==> config.mk <==
export PLATFORM = ihp-sg13g2
export DESIGN_NAME = pam_4_channel
export DESIGN_NICKNAME = d
export VERILOG_FILES = /design/src/rtl/pam_4_channel_pkg.sv /design/src/rtl/pam_4_channel_noise_lfsr.sv /design/src/rtl/pam_4_channel.sv
export SDC_FILE = /design/constraint.sdc
export NUM_CORES = 1
export LEC_CHECK = 0
export BUFFER_PORTS_ARGS = -buffer_cell sg13g2_buf_2
export CAP_MARGIN = 15
export CORE_UTILIZATION = 47
export DETAILED_ROUTE_END_ITERATION = 10
export GPL_TIMING_DRIVEN = 0
export PLACE_DENSITY_LB_ADDON = 0.25
export RECOVER_POWER = 50
export SYNTH_ARGS = -nofsm -noshare
export SYNTH_HDL_FRONTEND = slang
export SYNTH_SLANG_ARGS = --single-unit
==> constraint.sdc <==
create_clock -name clk -period 5.05 [get_ports clk]
set_input_delay 1.01 -clock clk [delete_from_list [all_inputs] [get_ports clk]]
set_output_delay 1.01 -clock clk [all_outputs]
set_load 0.005 [all_outputs]
==> src/rtl/pam_4_channel_pkg.sv <==
// rtl/pam_4_channel_pkg.sv - shared constants and helpers for the PAM-4 channel model
// Holds mid level, tap fixed-point format, default taps and the noise LFSR definition.
package pam_4_channel_pkg;

   localparam int DEF_SIGNAL_RESOLUTION = 8;
   localparam int DEF_TAP_WIDTH         = 8;

   localparam int MID_LEVEL = 1 << (DEF_SIGNAL_RESOLUTION - 1);
   localparam int TAP_FRAC  = DEF_TAP_WIDTH - 2;
   localparam int TAP_ONE   = 1 << TAP_FRAC;

   localparam int DEFAULT_CURSOR_TAP = TAP_ONE;
   localparam int DEFAULT_POST_TAP   = 0;

   // x^16 + x^14 + x^13 + x^11 + 1, bit i set for term x^(i+1)
   localparam logic [15:0] LFSR_SEED = 16'hACE1;
   localparam logic [15:0] LFSR_POLY = 16'hB400;

   function automatic int mid_level(input int res);
      return 1 << (res - 1);
   endfunction

   function automatic int tap_frac(input int tw);
      return tw - 2;
   endfunction

   // Scaled so the cursor tap is unity gain in any tap width.
   function automatic int default_tap(input int idx, input int tw);
      if (idx == 0)
         return DEFAULT_CURSOR_TAP << (tap_frac(tw) - TAP_FRAC);
      return DEFAULT_POST_TAP;
   endfunction

   // A right-shifting Fibonacci register taps state bit (16-t) for term x^t.
   function automatic logic [15:0] lfsr_fb_mask(input logic [15:0] poly);
      logic [15:0] m;
      m = '0;
      for (int i = 0; i < 16; i++)
         m[15 - i] = poly[i];
      return m;
   endfunction

endpackage

==> src/rtl/pam_4_channel_noise_lfsr.sv <==
// rtl/pam_4_channel_noise_lfsr.sv - 16-bit Fibonacci LFSR used as channel noise source
// Advances once per enabled cycle; resets to the package seed.
module channel_noise_lfsr
   import pam_4_channel_pkg::*;
(
   input  logic        clk,
   input  logic        rstn,
   input  logic        en_i,
   output logic [15:0] state_o
);

   localparam logic [15:0] FB_MASK = lfsr_fb_mask(LFSR_POLY);

   logic [15:0] state_q;
   logic [15:0] state_d;

   always_comb begin
      state_d = state_q;
      if (en_i)
         state_d = {^(state_q & FB_MASK), state_q[15:1]};
   end

   always_ff @(posedge clk or negedge rstn) begin
      if (!rstn)
         state_q <= LFSR_SEED;
      else
         state_q <= state_d;
   end

   assign state_o = state_q;

endmodule

==> src/rtl/pam_4_channel.sv <==
// rtl/pam_4_channel.sv - PAM-4 channel ISI FIR with rounding and saturation, 2-cycle latency
// Optional additive noise when PAM_4_CHANNEL_NOISE_EN is defined.
module pam_4_channel
   import pam_4_channel_pkg::*;
#(
   parameter int SIGNAL_RESOLUTION = 8,
   parameter int NUM_TAPS          = 4,
   parameter int TAP_WIDTH         = 8
) (
   input  logic                          clk,
   input  logic                          rstn,
   input  logic [SIGNAL_RESOLUTION-1:0]  voltage_level_in,
   input  logic                          voltage_level_in_valid,
   input  logic                          tap_wr_en,
   input  logic [$clog2(NUM_TAPS)-1:0]   tap_wr_addr,
   input  logic [TAP_WIDTH-1:0]          tap_wr_data,
   output logic [SIGNAL_RESOLUTION-1:0]  voltage_level_out,
   output logic                          voltage_level_out_valid
);

   localparam int SR    = SIGNAL_RESOLUTION;
   localparam int AW    = $clog2(NUM_TAPS);
   localparam int PW    = SR + TAP_WIDTH;
   localparam int ACC_W = SR + TAP_WIDTH + AW;
   localparam int FRAC  = tap_frac(TAP_WIDTH);

   localparam logic signed [ACC_W-1:0] RND_C = ACC_W'(1 << (FRAC - 1));
   localparam logic signed [ACC_W-1:0] MID_C = ACC_W'(mid_level(SR));
   localparam logic signed [ACC_W-1:0] MAX_C = ACC_W'((1 << SR) - 1);
   localparam logic [SR-1:0]           MID_OUT = SR'(mid_level(SR));

   logic signed [TAP_WIDTH-1:0] tap_q  [NUM_TAPS];
   logic signed [SR-1:0]        hist_q [NUM_TAPS-1];
   logic signed [SR-1:0]        win    [NUM_TAPS];
   logic signed [PW-1:0]        prod_d [NUM_TAPS];
   logic signed [PW-1:0]        prod_q [NUM_TAPS];
   logic                        valid1_q;
   logic                        valid2_q;
   logic [SR-1:0]               out_q;
   logic signed [SR-1:0]        x_in;
   logic signed [ACC_W-1:0]     acc_d;
   logic signed [ACC_W-1:0]     lvl_d;
   logic [SR-1:0]               sat_d;

   // Offset-binary to two's complement is an MSB flip.
   assign x_in = {~voltage_level_in[SR-1], voltage_level_in[SR-2:0]};

`ifdef PAM_4_CHANNEL_NOISE_EN
   logic [15:0]        lfsr_state;
   logic signed [3:0]  noise1_q;

   channel_noise_lfsr u_noise (
      .clk     (clk),
      .rstn    (rstn),
      .en_i    (voltage_level_in_valid),
      .state_o (lfsr_state)
   );

   always_ff @(posedge clk or negedge rstn) begin
      if (!rstn)
         noise1_q <= '0;
      else if (voltage_level_in_valid)
         noise1_q <= lfsr_state[3:0];
   end
`endif

   // Window seen by the taps: the incoming sample plus the stored history.
   always_comb begin
      win[0] = x_in;
      for (int k = 1; k < NUM_TAPS; k++)
         win[k] = hist_q[k-1];
      for (int k = 0; k < NUM_TAPS; k++)
         prod_d[k] = PW'(tap_q[k]) * PW'(win[k]);
   end

   always_comb begin
      acc_d = '0;
      for (int k = 0; k < NUM_TAPS; k++)
         acc_d = acc_d + ACC_W'(prod_q[k]);
      lvl_d = ((acc_d + RND_C) >>> FRAC) + MID_C;
`ifdef PAM_4_CHANNEL_NOISE_EN
      lvl_d = lvl_d + ACC_W'(noise1_q);
`endif
      if (lvl_d[ACC_W-1])
         sat_d = '0;
      else if (lvl_d > MAX_C)
         sat_d = '1;
      else
         sat_d = lvl_d[SR-1:0];
   end

   // Taps written at an edge are seen only by samples accepted on later edges.
   always_ff @(posedge clk or negedge rstn) begin
      if (!rstn) begin
         for (int k = 0; k < NUM_TAPS; k++) begin
            tap_q[k]  <= TAP_WIDTH'(default_tap(k, TAP_WIDTH));
            prod_q[k] <= '0;
         end
         for (int k = 0; k < NUM_TAPS - 1; k++)
            hist_q[k] <= '0;
         valid1_q <= 1'b0;
         valid2_q <= 1'b0;
         out_q    <= MID_OUT;
      end else begin
         for (int k = 0; k < NUM_TAPS; k++)
            if (tap_wr_en && (tap_wr_addr == AW'(k)))
               tap_q[k] <= tap_wr_data;
         valid1_q <= voltage_level_in_valid;
         if (voltage_level_in_valid) begin
            for (int k = 0; k < NUM_TAPS; k++)
               prod_q[k] <= prod_d[k];
            for (int k = NUM_TAPS - 2; k > 0; k--)
               hist_q[k] <= hist_q[k-1];
            hist_q[0] <= x_in;
         end
         valid2_q <= valid1_q;
         if (valid1_q)
            out_q <= sat_d;
      end
   end

   assign voltage_level_out       = out_q;
   assign voltage_level_out_valid = valid2_q;

endmodule
==> ihp-sg13g2_excerpts/config.mk <==
# Some lines of ihp-sg13g2/config.mk
# The design's config.mk overrides what is set with ?=.
export DONT_USE_CELLS += \
sg13g2_lgcp_1 \
sg13g2_sighold \
sg13g2_slgcp_1 \
sg13g2_dfrbp_2
export MIN_ROUTING_LAYER    ?= Metal2
export MAX_ROUTING_LAYER    ?= Metal5
==> ihp-sg13g2_excerpts/tech.lef <==
# Some lines of ihp-sg13g2/lef/sg13g2_tech.lef
LAYER Metal1
  TYPE ROUTING ;
  DIRECTION HORIZONTAL ;
  PITCH 0.42 ;
  WIDTH 0.16 ;
END Metal1
LAYER Metal2
  TYPE ROUTING ;
  DIRECTION VERTICAL ;
  PITCH 0.48 ;
  WIDTH 0.20 ;
END Metal2
LAYER Metal3
  TYPE ROUTING ;
  DIRECTION HORIZONTAL ;
  PITCH 0.42 ;
  WIDTH 0.20 ;
END Metal3
LAYER Metal4
  TYPE ROUTING ;
  DIRECTION VERTICAL ;
  PITCH 0.48 ;
  WIDTH 0.20 ;
END Metal4
LAYER Metal5
  TYPE ROUTING ;
  DIRECTION HORIZONTAL ;
  PITCH 0.42 ;
  WIDTH 0.20 ;
END Metal5
# Some lines of ihp-sg13g2/lef/sg13g2_stdcell.lef
SITE CoreSite
  CLASS CORE ;
  SIZE 0.48 BY 3.78 ;
END CoreSite
==> ihp-sg13g2_excerpts/setRC.tcl <==
# Some lines of ihp-sg13g2/setRC.tcl
# kohm/um and pF/um, for estimates until the routed wires are extracted.
set_layer_rc -layer Metal2 -resistance 2.53519E-03 -capacitance 1.69121E-04
set_layer_rc -layer Metal3 -resistance 1.54329E-03 -capacitance 1.82832E-04
set_layer_rc -layer Metal4 -resistance 6.31424E-04 -capacitance 1.66454E-04
set_layer_rc -layer Metal5 -resistance 6.84051E-04 -capacitance 8.57431E-05
set_wire_rc -signal -resistance 2.07259E-03 -capacitance 1.73072E-04
set_wire_rc -clock -resistance 2.48603E-03 -capacitance 1.44812E-04
==> ihp-sg13g2_excerpts/cells.lib <==
/* An excerpt, not the whole library; the values are those that the flow read. Cells: for some kinds
   of gate, the type with the most instances after synthesis of run 1. It also covers part of the
   worst setup path after synthesis of run 1. Some of that path's arcs have their delay table, with
   only the index points near the path's slews and loads. Everything else is left out. */
/* ihp-sg13g2/lib/sg13g2_stdcell_typ_1p20V_25C.lib */
library (sg13g2_stdcell_typ_1p20V_25C) {
  delay_model : table_lookup;
  capacitive_load_unit (1,pf);
  leakage_power_unit : "1pW";
  time_unit : "1ns";
  voltage_unit : "1V";
  input_threshold_pct_fall : 50;
  input_threshold_pct_rise : 50;
  nom_temperature : 25;
  nom_voltage : 1.2;
  output_threshold_pct_fall : 50;
  output_threshold_pct_rise : 50;
  slew_lower_threshold_pct_fall : 20;
  slew_lower_threshold_pct_rise : 20;
  slew_upper_threshold_pct_fall : 80;
  slew_upper_threshold_pct_rise : 80;
  operating_conditions (sg13g2_stdcell_typ_1p20V_25C) {
    process : 1;
    temperature : 25;
    voltage : 1.2;
  }
  lu_table_template (TIMING_DELAY_7x7ds1) {
    variable_1 : input_net_transition;
    variable_2 : total_output_net_capacitance;
  }
  cell (sg13g2_a21oi_2) {
    area : 14.5152;
    pin (Y) {
      direction : "output";
      function : "!((A1*A2)+B1)";
      timing () {
        related_pin : "A1";
        timing_sense : negative_unate;
        timing_type : combinational;
        cell_rise (TIMING_DELAY_7x7ds1) {
          index_1 ("0.0186, 0.0966, 0.174");
          index_2 ("0.001, 0.0468, 0.078");
          values ( \
            "0.0426892, 0.17852, 0.269002", \
            "0.0672979, 0.210893, 0.301835", \
            "0.0802396, 0.238021, 0.330107" \
          );
        }
      }
    }
    pin (A1) {
      direction : "input";
      capacitance : 0.00581304;
      rise_capacitance : 0.00575811;
      fall_capacitance : 0.00586796;
    }
    pin (A2) {
      direction : "input";
      capacitance : 0.00608028;
      rise_capacitance : 0.00617136;
      fall_capacitance : 0.0059892;
    }
    pin (B1) {
      direction : "input";
      capacitance : 0.00564011;
      rise_capacitance : 0.00578165;
      fall_capacitance : 0.00549856;
    }
  }
  cell (sg13g2_buf_8) {
    area : 23.5872;
    pin (X) {
      direction : "output";
      function : "A";
      timing () {
        related_pin : "A";
        timing_sense : positive_unate;
        timing_type : combinational;
        cell_rise (TIMING_DELAY_7x7ds1) {
          index_1 ("0.0186, 0.0966");
          index_2 ("0.001, 0.1872, 0.312");
          values ( \
            "0.0558704, 0.128711, 0.172578", \
            "0.0936785, 0.167695, 0.211413" \
          );
        }
      }
    }
    pin (A) {
      direction : "input";
      capacitance : 0.00856578;
      rise_capacitance : 0.00870885;
      fall_capacitance : 0.00842272;
    }
  }
  cell (sg13g2_mux2_1) {
    area : 18.144;
    pin (X) {
      direction : "output";
      function : "(!S*A0)+(S*A1)";
      timing () {
        related_pin : "A1";
        timing_sense : positive_unate;
        timing_type : combinational;
        cell_fall (TIMING_DELAY_7x7ds1) {
          index_1 ("0.0186, 0.0966");
          index_2 ("0.001, 0.0234, 0.039");
          values ( \
            "0.0969935, 0.171768, 0.209285", \
            "0.128675, 0.204437, 0.242149" \
          );
        }
      }
    }
    pin (A0) {
      direction : "input";
      capacitance : 0.00278055;
      rise_capacitance : 0.00282301;
      fall_capacitance : 0.00273808;
    }
    pin (A1) {
      direction : "input";
      capacitance : 0.00288461;
      rise_capacitance : 0.0029269;
      fall_capacitance : 0.00284232;
    }
    pin (S) {
      direction : "input";
      capacitance : 0.00505031;
      rise_capacitance : 0.00509659;
      fall_capacitance : 0.00500403;
    }
  }
  cell (sg13g2_nand2_1) {
    area : 7.2576;
    cell_leakage_power : 81.2456;
    pin (Y) {
      direction : "output";
      function : "!(A*B)";
    }
    pin (A) {
      direction : "input";
      capacitance : 0.00288593;
      rise_capacitance : 0.00292764;
      fall_capacitance : 0.00284422;
    }
    pin (B) {
      direction : "input";
      capacitance : 0.00297812;
      rise_capacitance : 0.00309603;
      fall_capacitance : 0.0028602;
    }
  }
  cell (sg13g2_nor2_1) {
    area : 7.2576;
    cell_leakage_power : 82.9235;
    pin (Y) {
      direction : "output";
      function : "!(A+B)";
      timing () {
        related_pin : "B";
        timing_sense : negative_unate;
        timing_type : combinational;
        cell_fall (TIMING_DELAY_7x7ds1) {
          index_1 ("0.0186, 0.0966");
          index_2 ("0.001, 0.0234");
          values ( \
            "0.0219387, 0.0737406", \
            "0.0431965, 0.119781" \
          );
        }
      }
    }
    pin (A) {
      direction : "input";
      capacitance : 0.00304068;
      rise_capacitance : 0.00301218;
      fall_capacitance : 0.00306918;
    }
    pin (B) {
      direction : "input";
      capacitance : 0.00291906;
      rise_capacitance : 0.00299277;
      fall_capacitance : 0.00284534;
    }
  }
  cell (sg13g2_o21ai_1) {
    area : 9.072;
    cell_leakage_power : 126.64;
    pin (Y) {
      direction : "output";
      function : "!((A1+A2)*B1)";
      timing () {
        related_pin : "A1";
        timing_sense : negative_unate;
        timing_type : combinational;
        cell_fall (TIMING_DELAY_7x7ds1) {
          index_1 ("0.0186, 0.0966");
          index_2 ("0.001, 0.0234");
          values ( \
            "0.0463427, 0.141384", \
            "0.0732122, 0.176555" \
          );
        }
      }
    }
    pin (A1) {
      direction : "input";
      capacitance : 0.00337155;
      rise_capacitance : 0.00346418;
      fall_capacitance : 0.00327892;
    }
    pin (A2) {
      direction : "input";
      capacitance : 0.0033406;
      rise_capacitance : 0.00352754;
      fall_capacitance : 0.00315366;
    }
    pin (B1) {
      direction : "input";
      capacitance : 0.00320963;
      rise_capacitance : 0.00329962;
      fall_capacitance : 0.00311964;
    }
  }
  cell (sg13g2_xnor2_1) {
    area : 14.5152;
    cell_leakage_power : 194.767;
    pin (Y) {
      direction : "output";
      function : "!(A^B)";
      timing () {
        related_pin : "A";
        timing_sense : non_unate;
        timing_type : combinational;
        cell_rise (TIMING_DELAY_7x7ds1) {
          index_1 ("0.0966, 0.174");
          index_2 ("0.001, 0.0234");
          values ( \
            "0.0819378, 0.218583", \
            "0.0990472, 0.246367" \
          );
        }
      }
    }
    pin (A) {
      direction : "input";
      capacitance : 0.00562179;
      rise_capacitance : 0.00565498;
      fall_capacitance : 0.0055886;
    }
    pin (B) {
      direction : "input";
      capacitance : 0.00508831;
      rise_capacitance : 0.00510961;
      fall_capacitance : 0.00506701;
    }
  }
}
The excerpt's cells in the synthesized netlist of run 1:

Cells by type
* nand2_1: number 402, area 2917.6 um2
* xnor2_1: number 387, area 5617.4 um2
* o21ai_1: number 307, area 2785.1 um2
* nor2_1: number 267, area 1937.8 um2
* mux2_1: number 86, area 1560.4 um2
* buf_8: number 13, area 306.6 um2
* a21oi_2: number 6, area 87.1 um2
* types not in the excerpt (28): number 1540, area 20278.8 um2
* total: number 3008, area 35490.7 um2

Cell delays on the worst setup path before layout of run 1:

No wires, ideal clock.

* path type: input -> register
* arrival at the input port: 1.0100 ns

Arc by arc
* buf_4: timing arc A -> X, edge in and out rise -> rise, input transition 0.0000 ns, load 0.0204 pF, cell delay 0.0767 ns, output arrival 1.0867 ns
* and2_1: timing arc B -> X, edge in and out rise -> rise, input transition 0.0368 ns, load 0.0087 pF, cell delay 0.1018 ns, output arrival 1.1885 ns
* buf_8: timing arc A -> X, edge in and out rise -> rise, input transition 0.0488 ns, load 0.0258 pF, cell delay 0.0803 ns, output arrival 1.2688 ns
* xor2_1: timing arc B -> X, edge in and out rise -> rise, input transition 0.0277 ns, load 0.0095 pF, cell delay 0.1272 ns, output arrival 1.3960 ns
* o21ai_1: timing arc A2 -> Y, edge in and out rise -> fall, input transition 0.1074 ns, load 0.0029 pF, cell delay 0.0737 ns, output arrival 1.4697 ns
* a221oi_1: timing arc B1 -> Y, edge in and out fall -> rise, input transition 0.0393 ns, load 0.0052 pF, cell delay 0.1405 ns, output arrival 1.6102 ns
* xor2_1: timing arc B -> X, edge in and out rise -> rise, input transition 0.1352 ns, load 0.0120 pF, cell delay 0.1812 ns, output arrival 1.7914 ns
* xnor2_1: timing arc A -> Y, edge in and out rise -> rise, input transition 0.1310 ns, load 0.0086 pF, cell delay 0.1373 ns, output arrival 1.9287 ns
* and3_1: timing arc A -> X, edge in and out rise -> rise, input transition 0.1089 ns, load 0.0027 pF, cell delay 0.1310 ns, output arrival 2.0598 ns
* buf_2: timing arc A -> X, edge in and out rise -> rise, input transition 0.0329 ns, load 0.0095 pF, cell delay 0.0760 ns, output arrival 2.1358 ns
* nor2_1: timing arc B -> Y, edge in and out rise -> fall, input transition 0.0321 ns, load 0.0116 pF, cell delay 0.0522 ns, output arrival 2.1880 ns
* a221oi_1: timing arc A1 -> Y, edge in and out fall -> rise, input transition 0.0630 ns, load 0.0027 pF, cell delay 0.1379 ns, output arrival 2.3259 ns
* buf_2: timing arc A -> X, edge in and out rise -> rise, input transition 0.1037 ns, load 0.0151 pF, cell delay 0.1176 ns, output arrival 2.4436 ns
* o21ai_1: timing arc A1 -> Y, edge in and out rise -> fall, input transition 0.0453 ns, load 0.0030 pF, cell delay 0.0642 ns, output arrival 2.5078 ns
* a221oi_1: timing arc A1 -> Y, edge in and out fall -> rise, input transition 0.0482 ns, load 0.0114 pF, cell delay 0.2111 ns, output arrival 2.7189 ns
* a21oi_2: timing arc A1 -> Y, edge in and out rise -> fall, input transition 0.2105 ns, load 0.0112 pF, cell delay 0.1173 ns, output arrival 2.8362 ns
* a21o_1: timing arc A2 -> X, edge in and out fall -> fall, input transition 0.0827 ns, load 0.0026 pF, cell delay 0.1310 ns, output arrival 2.9672 ns
* nor2b_2: timing arc B_N -> Y, edge in and out fall -> fall, input transition 0.0273 ns, load 0.0115 pF, cell delay 0.0878 ns, output arrival 3.0550 ns
* a21oi_2: timing arc A1 -> Y, edge in and out fall -> rise, input transition 0.0363 ns, load 0.0092 pF, cell delay 0.0728 ns, output arrival 3.1279 ns
* o21ai_1: timing arc A2 -> Y, edge in and out rise -> fall, input transition 0.0680 ns, load 0.0081 pF, cell delay 0.0863 ns, output arrival 3.2142 ns
* xor2_1: timing arc B -> X, edge in and out fall -> fall, input transition 0.0707 ns, load 0.0028 pF, cell delay 0.1069 ns, output arrival 3.3211 ns
* mux2_1: timing arc A1 -> X, edge in and out fall -> fall, input transition 0.0560 ns, load 0.0014 pF, cell delay 0.1136 ns, output arrival 3.4348 ns

* data arrival time: 3.4348 ns
* data required time: 4.9281 ns
* setup slack: 1.4933 ns

==> results of run 1 <==
[metal layers]
metal   GRT usage, %  vias up  part of all wire [%]
Metal1             -    10486                     -
Metal3          17.2      830                    43
Metal5             0        -                  0.22
Metal4         0.365       20                   6.4
Metal2          27.3     9294                    50
[synthesized netlist by cell type, types with 3 or more instances]
| master | instances |
|---|---|
| or3_1 | 7 |
| nand2_2 | 7 |
| and2_1 | 95 |
| a22oi_1 | 69 |
| nand2b_1 | 76 |
| nand3_1 | 64 |
| buf_8 | 13 |
| and3_1 | 17 |
| o21ai_1 | 307 |
| nor4_1 | 9 |
| nor2_1 | 267 |
| nand3b_1 | 21 |
| a21oi_2 | 6 |
| dfrbpq_1 | 130 |
| buf_2 | 75 |
| nor2b_1 | 59 |
| nand4_1 | 22 |
| nand2_1 | 402 |
| a21oi_1 | 205 |
| nor2_2 | 3 |
| inv_1 | 85 |
| nor3_1 | 60 |
| or2_1 | 69 |
| and4_1 | 3 |
| a221oi_1 | 55 |
| buf_4 | 39 |
| xor2_1 | 115 |
| buf_1 | 193 |
| xnor2_1 | 387 |
| mux2_1 | 86 |
| a21o_1 | 58 |
[how the worst max path moves through the flow]
stage	from	endpoint	slack, ps	depth (start not counted)
after floorplan	voltage_level_in[6]	prod_q[62]	1490	22
after global placement	voltage_level_in[6]	prod_q[63]	1050	22
after detailed placement	voltage_level_in[3]	prod_q[63]	590	24
after CTS	voltage_level_in[3]	prod_q[63]	1000	24
after global routing	voltage_level_in[3]	prod_q[63]	690	24
final	voltage_level_in[3]	prod_q[63]	930	24
[logic make-up after synthesis]
| family | Yosys count | share of synthesized area, % |
|---|---|---|
| and+or+nand+nor | 1184 | 27.6 |
| AOI/OAI and AO/OA | 700 | 19.8 |
| xor gates and xnor gates | 502 | 20.5 |
| buffers and inverters | 406 | 9.75 |
| DFF | 130 | 17.9 |
| muxes | 86 | 4.40 |
[through the flow]
stage | instances | utilization (%) | instance area [µm²]
after floorplan | 3008 | - | 35500
after global placement | 3030 | 47.8 | 35700
after CTS | 3228 | 51.3 | 38300
final | 3228 | 51.3 | 38200
after detailed placement | 3177 | 49.3 | 36800
after global routing | 3228 | 51.3 | 38200
[state kept, by name (all words and copies together), names as in the netlist]
signal,flops
valid1_q,1
hist_q,24
prod_q,64
tap_q,32
voltage_level_out_valid,1
voltage_level_out,8
[area by class of cell]
class                   instances  area share (%)
plain buffers                 321            7.83
clock buffers                  49            3.93
clock inverters                 2          0.0285
inverters                      85            1.21
multi-input cells            2472            67.1
flip-flops and latches        130            16.7
repair buffers                169            3.25
==> out/metrics.cfg, run 1 <==
[run_status]
outcome = finished with violations
violations = max-fanout violations

[worst_setup_path]
cp_slowest_cell = xor2_1
r2r_end = prod_q[31]
r2r_start = tap_q[10]
critPathRequiredTime_ps = 5300
crit_top_cell = o21ai_1
critical_path.max_stage_delay_ps = 240
worst_setup_path_start_kind = primary input
end_kind = flip-flop
reg2reg_depth = 23
crit_arrival_ps = 4370
crit_path_max_fanout = 8
reg2reg_setup_slack_ps = 1280
path_cells = buf_2 -> buf_8 -> buf_1 -> buf_4 -> buf_1 -> nand2_1 -> o21ai_1 -> a22oi_1 -> buf_1 -> and2_1 -> a221oi_1 -> xor2_1 -> xnor2_1 -> xnor2_1 -> o21ai_1 -> o21ai_1 -> a221oi_1 -> a21oi_2 -> a21o_1 -> nor2b_2 -> a21oi_2 -> o21ai_1 -> a22oi_1 -> mux2_1
cp_top_family = compound AO/OA/AOI/OAI gates
path_buf_inv = 6
worstSetupPathType = primary input to flip-flop

[place]
dp_hpwl_um = 67300
numPortBuffers = 22
gp_congestion = 0.474
post-place-ws_ps = 588

[yosys]
synth_top_area_cell = dfrbpq_1
synth_cells = 3008
yosysWarnings = 1
syn_area_um2 = 35500
synth.avg_cell_area_um2 = 11.8
ys.flop_type = dfrbpq_1
synth_cell_type_count = 35
yosysSeqAreaShare_pct = 17.9
syn_nets = 3030
ys_top_cells_by_area = dfrbpq_1 (18%), xnor2_1 (16%), nand2_1 (8.2%), o21ai_1 (7.8%), nor2_1 (5.5%)
ys_ff_latch = 130
synth_top_area_share_pct = 17.9

[timing]
rsz0062_at_grt = no
hold_violations = 0
setup_slack_ps = 932
whs_ps = 222
tightest_slew_ps = 477
setup_violations = 0
fmax_mhz = 243
period_share_pct = 81.5
min_period_ps = 4120
drv_fanout = 1
finalMaxSlewViolations = 0
finalSetupTns_ps = 0
slew_headroom_pct = 81.0
fin_worst_skew_ps = 8.91

[clocking]
cts_sinks = 130
cts_setup_buffers = 0
cts_tree = built
cts_resized = 0
cts_buffer_depth = 3
cts_buffers = 49
path_clk_slew_ps = 30
cts_max_level = 5
cts_root_buf = buf_8
ctsHoldBuffers = 0
clkLatencyLatePin_ps = 380

[grt]
grt_pass1_wl_um = 128000
grt_use_total_pct = 11.0
grt_pass1_vias = 19824
grt_max_degree = 17
grt_overflow = 0
antenna_found_initial = 0

[floorplanning]
dieArea_um2 = 96000
pin_count = 31
start_util_pct = 47.6
die_h_um = 310
dieWidth_um = 310
taps = 0
row_count = 72
core_area_um2 = 74600

[final_layout]
area_growth_pct = 7.76
final_nets = 3250
final_common_cell = nand2_1
final-seq-area_um2 = 6370
final_cell_mix = nand2_1 (402), xnor2_1 (387), buf_1 (355), o21ai_1 (307), nor2_1 (267)
n_fill_cell = 4532
multiInputGateArea_um2 = 25700
antenna_cells = 0
drive_gt1_share_pct = 6.26

[drt]
metal3_length_um = 35600
wl_metal4_um = 5240
post_drt_wl_per_cell_um = 25.5
metal2Wirelength_um = 41200
drc = 0
wirelength_um = 82300
first_pass_iters = 6
via_per_inst = 6.39
ant_nets = 0
drtIter0Drc = 1559
vias = 20630

[min_path]
hold_path.class = flip-flop to flip-flop
min_from = valid1_q
min_path_cells = 0
holdPathEnd = voltage_level_out_valid

[run]
max_cap_viol_count = 0

Power of run 1 is not shown: default switching activity piles up to over one toggle a cycle in this logic, so the estimate is an artifact.
==> inputs of run 2 (changes only) <==
- clock period: 5.05 -> 3.5 ns (I/O delays scaled with it)
==> run 2 against run 1 <==
Compared with the run above:
- the run still ends with max-fanout violations unresolved
- first-iteration DRC count down 4.7%
- utilization up 1.7 points
- critical path type is now flip-flop to flip-flop
- register-to-register slack worse by 1200 ps
- setup slack worse by 900 ps
- critical path depth up 11
- global-route usage about the same
- clock-buffer cell count unchanged
- routed wire length up 2.9%
==> out/metrics.cfg, run 2 (synthesis results as in run 1) <==
[timing]
hold_violations = 0  ; unchanged
slew_headroom_pct = 80.8  ; was 81.0%
drv_fanout = 1  ; unchanged
fin_worst_skew_ps = 10.6  ; was 8.91 ps
finalMaxSlewViolations = 0  ; unchanged
min_period_ps = 3470
setup_violations = 0  ; unchanged
tightest_slew_ps = 480  ; was 477 ps
fmax_mhz = 288
period_share_pct = 99.0

[drt]
first_pass_iters = 5  ; was 6
metal2Wirelength_um = 42600  ; was 41,200 µm
drc = 0  ; unchanged
metal3_length_um = 36000  ; was 35,600 µm
top_layer = Metal5  ; unchanged
post_drt_wl_per_cell_um = 25.3  ; was 25.5 µm
drtIter0Drc = 1486  ; was 1,559
wl_metal4_um = 5940  ; was 5240 µm
ant_nets = 0  ; unchanged
via_per_inst = 6.34  ; was 6.39
wirelength_um = 84600  ; was 82,300 µm
vias = 21222  ; was 20,630

[final_layout]
area_growth_pct = 11.3  ; was 7.76%
drive_gt1_share_pct = 8.51  ; was 6.26%
final_util_pct = 53.0  ; was 51.3%
final_cell_mix = buf_1 (421), nand2_1 (392), xnor2_1 (387), o21ai_1 (307), nor2_1 (265)  ; was nand2_1 (402), xnor2_1 (387), buf_1 (355), o21ai_1 (307), nor2_1 (267)
final_nets = 3371  ; was 3,250
n_fill_cell = 4476  ; was 4,532
top_register = prod_q  ; unchanged
fin_cells = 3349  ; was 3,228
reg.largest.list = prod_q (64), tap_q (32), hist_q (24)  ; unchanged
largest_reg_flops = 64  ; unchanged
final_common_cell = buf_1  ; was nand2_1
antenna_cells = 0  ; unchanged

[floorplanning]
dieWidth_um = 310  ; unchanged
start_util_pct = 47.6  ; unchanged
dieArea_um2 = 96000  ; unchanged
core_area_um2 = 74600  ; unchanged
die_h_um = 310  ; unchanged
row_count = 72  ; unchanged
taps = 0  ; unchanged
pin_count = 31  ; unchanged

[worst_setup_path]
end_kind = flip-flop  ; unchanged
worst_setup_path_start_kind = flip-flop  ; was primary input
cp_slowest_cell = dfrbpq_1  ; was xor2_1
crit_arrival_ps = 3720  ; was 4370 ps
crit_path_max_fanout = 8  ; unchanged
crit_top_cell = buf_1  ; was o21ai_1
critPathRequiredTime_ps = 3750  ; was 5300 ps
critical_path.max_stage_delay_ps = 180  ; was 240 ps
worstSetupPathType = flip-flop to flip-flop  ; was primary input to flip-flop

[run_status]
outcome = finished with violations  ; unchanged
violations = max-fanout violations  ; unchanged

[grt]
grt_overflow = 0  ; unchanged
grt_max_degree = 17  ; unchanged
grt_use_total_pct = 11.0  ; about the same
grt_pass1_wl_um = 129000  ; was 128,000 µm
antenna_found_initial = 0  ; unchanged
grt_pass1_vias = 19880  ; was 19,824

[place]
dp.cells = 3177  ; unchanged
gp_congestion = 0.474  ; unchanged
numPortBuffers = 22  ; unchanged
dp_hpwl_um = 67300  ; unchanged

[clocking]
cts_buffers = 49  ; unchanged
clkLatencyLatePin_ps = 380  ; about the same
path_clk_slew_ps = 30  ; about the same
cts_buffer_depth = 3  ; unchanged
cts_sinks = 130  ; unchanged
cts_max_level = 5  ; unchanged
cts_root_buf = buf_8  ; unchanged
cts_tree = built  ; unchanged

[min_path]
hold_path.class = flip-flop to flip-flop  ; unchanged

[run]
max_cap_viol_count = 0  ; unchanged

-- run 2: changes by cell type in the layout (fill, tap and decap cells not counted), moves of 10 or more --
cell,delta
nand2_2,+10
buf_2,+36
buf_1,+66
nand2_1,-10
buf_4,+13
-- run 2: worst paths after layout --
check	start	to	slack (ps)	depth (start not counted)
worst max-delay path	hist_q[3]	prod_q[7]	30	35
worst min-delay path	valid1_q	voltage_level_out_valid	220	0
worst max register to register	hist_q[3]	prod_q[7]	30	35
worst min register to register	valid1_q	voltage_level_out_valid	220	0
max in group asynchronous	rstn	prod_q[2]	1580	6
min in group asynchronous	rstn	voltage_level_out_valid	950	3
-- run 2: area by class of cell --
cell class | count | area, µm² | share of cell area [%]
buffer | 318 | 3010 | 7.62
clock buffer | 49 | 1500 | 3.81
clock inverter | 2 | 10.9 | 0.0276
inverter | 85 | 464 | 1.18
multi-input combinational | 2472 | 25800 | 65.3
sequential | 130 | 6370 | 16.1
timing repair buffer | 293 | 2360 | 5.98
-- run 2: per-stage QoR --
stage / cell area (µm²) / setup slack [ps] / TNS (ps) / hold slack (ps)
floorplan: 35500 / 253 / 0 / 201
global placement: 35700 / -191 / -264 / 210
detailed placement: 36800 / -652 / -2740 / 215
CTS: 38400 / 6.21 / 0 / 223
global route: 39500 / -108 / -433 / 237
finish: 39500 / 33.3 / 0 / 222
-- run 2: repair_timing --
item | 4_1_cts | 5_1_grt
pin swaps | 12 | 83
hold buffers | 0 | 0
setup endpoints to repair | 8 | 15
setup buffers | 14 | 110
resized for setup | 14 | 93
-- run 2: critical path: cells and delay by family, from the launching register on --
family          cells  cell delay, ps
buf+inv            24            1650
xor+xnor            6             900
mux                 1             140
flops               1             180
simple gates        2             230
compound gates      2             200
-- run 2: routing by layer --
layer,vias to the layer above,global-route usage (%)
Metal1,10725,-
Metal2,9572,27.5
Metal3,910,17.2
Metal4,15,0.365
Metal5,-,0
Power of run 2 is left out for the same reason.
==> inputs of run 3 (changes only) <==
==> constraint.sdc (replaced) <==
create_clock -name clk -period 3.5 [get_ports clk]
set_input_delay 1.05 -clock clk [delete_from_list [all_inputs] [get_ports clk]]
set_output_delay 1.05 -clock clk [all_outputs]
set_load 0.005 [all_outputs]
==> run 3 against run 2 <==
Compared with the run above:
- maximum frequency shrank 3.6%
- via count rose by 0.90%
- utilization grew 0.55 points
- critical path depth decreased by 10
- setup slack got worse by 130 ps
- final cell count increased by 0.36%
- non-clock buffer count increased by 12
- the flow finishes with violations (max-fanout violations, negative setup slack)
- register-to-register slack gained 80 ps
- clock skew rose by 4.9 ps
- largest cell class unchanged
- sequential share of layout area is 0.15 points lower
==> out/metrics.cfg, run 3 (synthesis results as in run 1) <==
[final_layout]
final_common_cell = buf_1  ; unchanged
final_nets = 3383  ; was 3,371
n_fill_cell = 4433  ; was 4,476
reg.largest.list = prod_q (64), tap_q (32), hist_q (24)  ; unchanged
top_register = prod_q  ; unchanged
final_cell_mix = buf_1 (423), nand2_1 (392), xnor2_1 (387), o21ai_1 (307), nor2_1 (262)  ; was buf_1 (421), nand2_1 (392), xnor2_1 (387), o21ai_1 (307), nor2_1 (265)
fin_cells = 3361  ; was 3,349
area_growth_pct = 12.5  ; was 11.3%
largest_reg_flops = 64  ; unchanged
drive_gt1_share_pct = 8.99  ; was 8.51%
antenna_cells = 0  ; unchanged

[worst_setup_path]
cp_slowest_cell = xor2_1  ; was dfrbpq_1
crit_top_cell = buf_16  ; was buf_1
critical_path.max_stage_delay_ps = 220  ; was 180 ps
crit_path_max_fanout = 7  ; was 8
worstSetupPathType = primary input to flip-flop  ; was flip-flop to flip-flop
cp_top_family = compound AO/OA/AOI/OAI gates  ; was buffers and inverters
path_buf_inv = 7  ; was 24
crit_arrival_ps = 3850  ; was 3720 ps
critPathRequiredTime_ps = 3750  ; about the same
end_kind = flip-flop  ; unchanged
worst_setup_path_start_kind = primary input  ; was flip-flop

[floorplanning]
dieArea_um2 = 96000  ; unchanged
dieWidth_um = 310  ; unchanged
pin_count = 31  ; unchanged
row_count = 72  ; unchanged
taps = 0  ; unchanged
die_h_um = 310  ; unchanged
start_util_pct = 47.6  ; unchanged
core_area_um2 = 74600  ; unchanged

[place]
dp_hpwl_um = 67500  ; was 67,300 µm
gp_congestion = 0.471  ; was 0.474
numPortBuffers = 22  ; unchanged
post-place-ws_ps = -1010  ; was -652 ps
dp.cells = 3176  ; was 3,177

[timing]
fmax_mhz = 278  ; was 288 MHz
hold_violations = 0  ; unchanged
period_share_pct = 103  ; was 99.0%
slew_headroom_pct = 83.6  ; was 80.8%
min_period_ps = 3600  ; was 3470 ps
drv_fanout = 1  ; unchanged
setup_slack_ps = -96.1  ; was 33.3 ps
rsz0062_at_grt = yes
finalMaxSlewViolations = 0  ; unchanged
setup_violations = 2  ; was 0
fin_worst_skew_ps = 15.4  ; was 10.6 ps
tightest_slew_ps = 411  ; was 480 ps

[drt]
ant_nets = 0  ; unchanged
post_drt_wl_per_cell_um = 25.4  ; was 25.3 µm
vias = 21413  ; was 21,222
metal3_length_um = 36600  ; was 36,000 µm
drtIter0Drc = 1488  ; was 1,486
wirelength_um = 85400  ; was 84,600 µm
via_per_inst = 6.37  ; was 6.34
drc = 0  ; unchanged
first_pass_iters = 5  ; unchanged
wl_metal4_um = 6490  ; was 5940 µm
metal2Wirelength_um = 42200  ; was 42,600 µm

[run]
max_cap_viol_count = 0  ; unchanged

[clocking]
cts_sinks = 130  ; unchanged
cts_tree = built  ; unchanged
cts_root_buf = buf_8  ; unchanged
clkLatencyLatePin_ps = 380  ; about the same
cts_buffers = 49  ; unchanged
ctsHoldBuffers = 0  ; unchanged
path_clk_slew_ps = 20  ; was 30 ps
cts_max_level = 5  ; unchanged
cts_buffer_depth = 3  ; unchanged

[grt]
grt_pass1_wl_um = 131000  ; was 129,000 µm
grt_overflow = 0  ; unchanged
antenna_found_initial = 0  ; unchanged
grt_max_degree = 17  ; unchanged
grt_use_total_pct = 11.2  ; was 11.0%
grt_pass1_vias = 20154  ; was 19,880

[min_path]
hold_path.class = flip-flop to flip-flop  ; unchanged

[run_status]
outcome = finished with violations  ; unchanged
violations = max-fanout violations, negative setup slack  ; was max-fanout violations

==> run 3: what timing repair did <==
item                                    4_1_cts  5_1_grt
endpoints found under the setup margin        9       16
setup buffers                                74       76
pin swaps                                    27       83
gates resized for setup                      33      107
==> run 3: through the flow <==
stage                     TNS, ps  hold slack [ps]  area [µm²]  util (%)
after floorplan             -75.9              201       35500         -
after global placement      -1650              211       35700      47.9
after detailed placement    -4940              222       36800      49.3
after CTS                       0              222       39000      52.3
after global routing        -1050              233       39900      53.5
final                        -160              226       39900      53.5
==> run 3: area by class of cell <==
class	instances	area, µm²	share of cell area, %
clock buffers	49	1500	3.77
inverters	85	464	1.16
multi-input cells	2472	25800	64.7
clock inverters	2	10.9	0.0273
repair buffers	308	2650	6.63
flip-flops and latches	130	6370	16.0
plain buffers	315	3110	7.79
==> run 3: worst reg2reg max path: cells and delay by family, from the launching register on <==
kind	cells	stage delay, ps
AO/OA/AOI/OAI	1	70
XOR/XNOR	4	580
buffers and inverters	31	2220
flip-flops	1	180
multiplexers	1	110
AND/OR/NAND/NOR	1	110
==> run 3: final timing paths <==
check / startpoint / end / slack [ps] / cells past startpoint
worst max-delay path: voltage_level_in[3] / prod_q[63] / -100 / 25
worst min-delay path: valid1_q / voltage_level_out_valid / 230 / 0
worst max register to register: tap_q[2] / prod_q[5] / 110 / 38
worst min register to register: valid1_q / voltage_level_out_valid / 230 / 0
max in group asynchronous: rstn / prod_q[37] / 1620 / 5
min in group asynchronous: rstn / voltage_level_out_valid / 1160 / 2
==> run 3: metal layers <==
layer   share of wire [%]  GRT usage (%)
Metal5               0.17              0
Metal4                7.6          0.756
Metal3                 43           17.5
Metal2                 49           27.4
Power of run 3 is left out for the same reason.
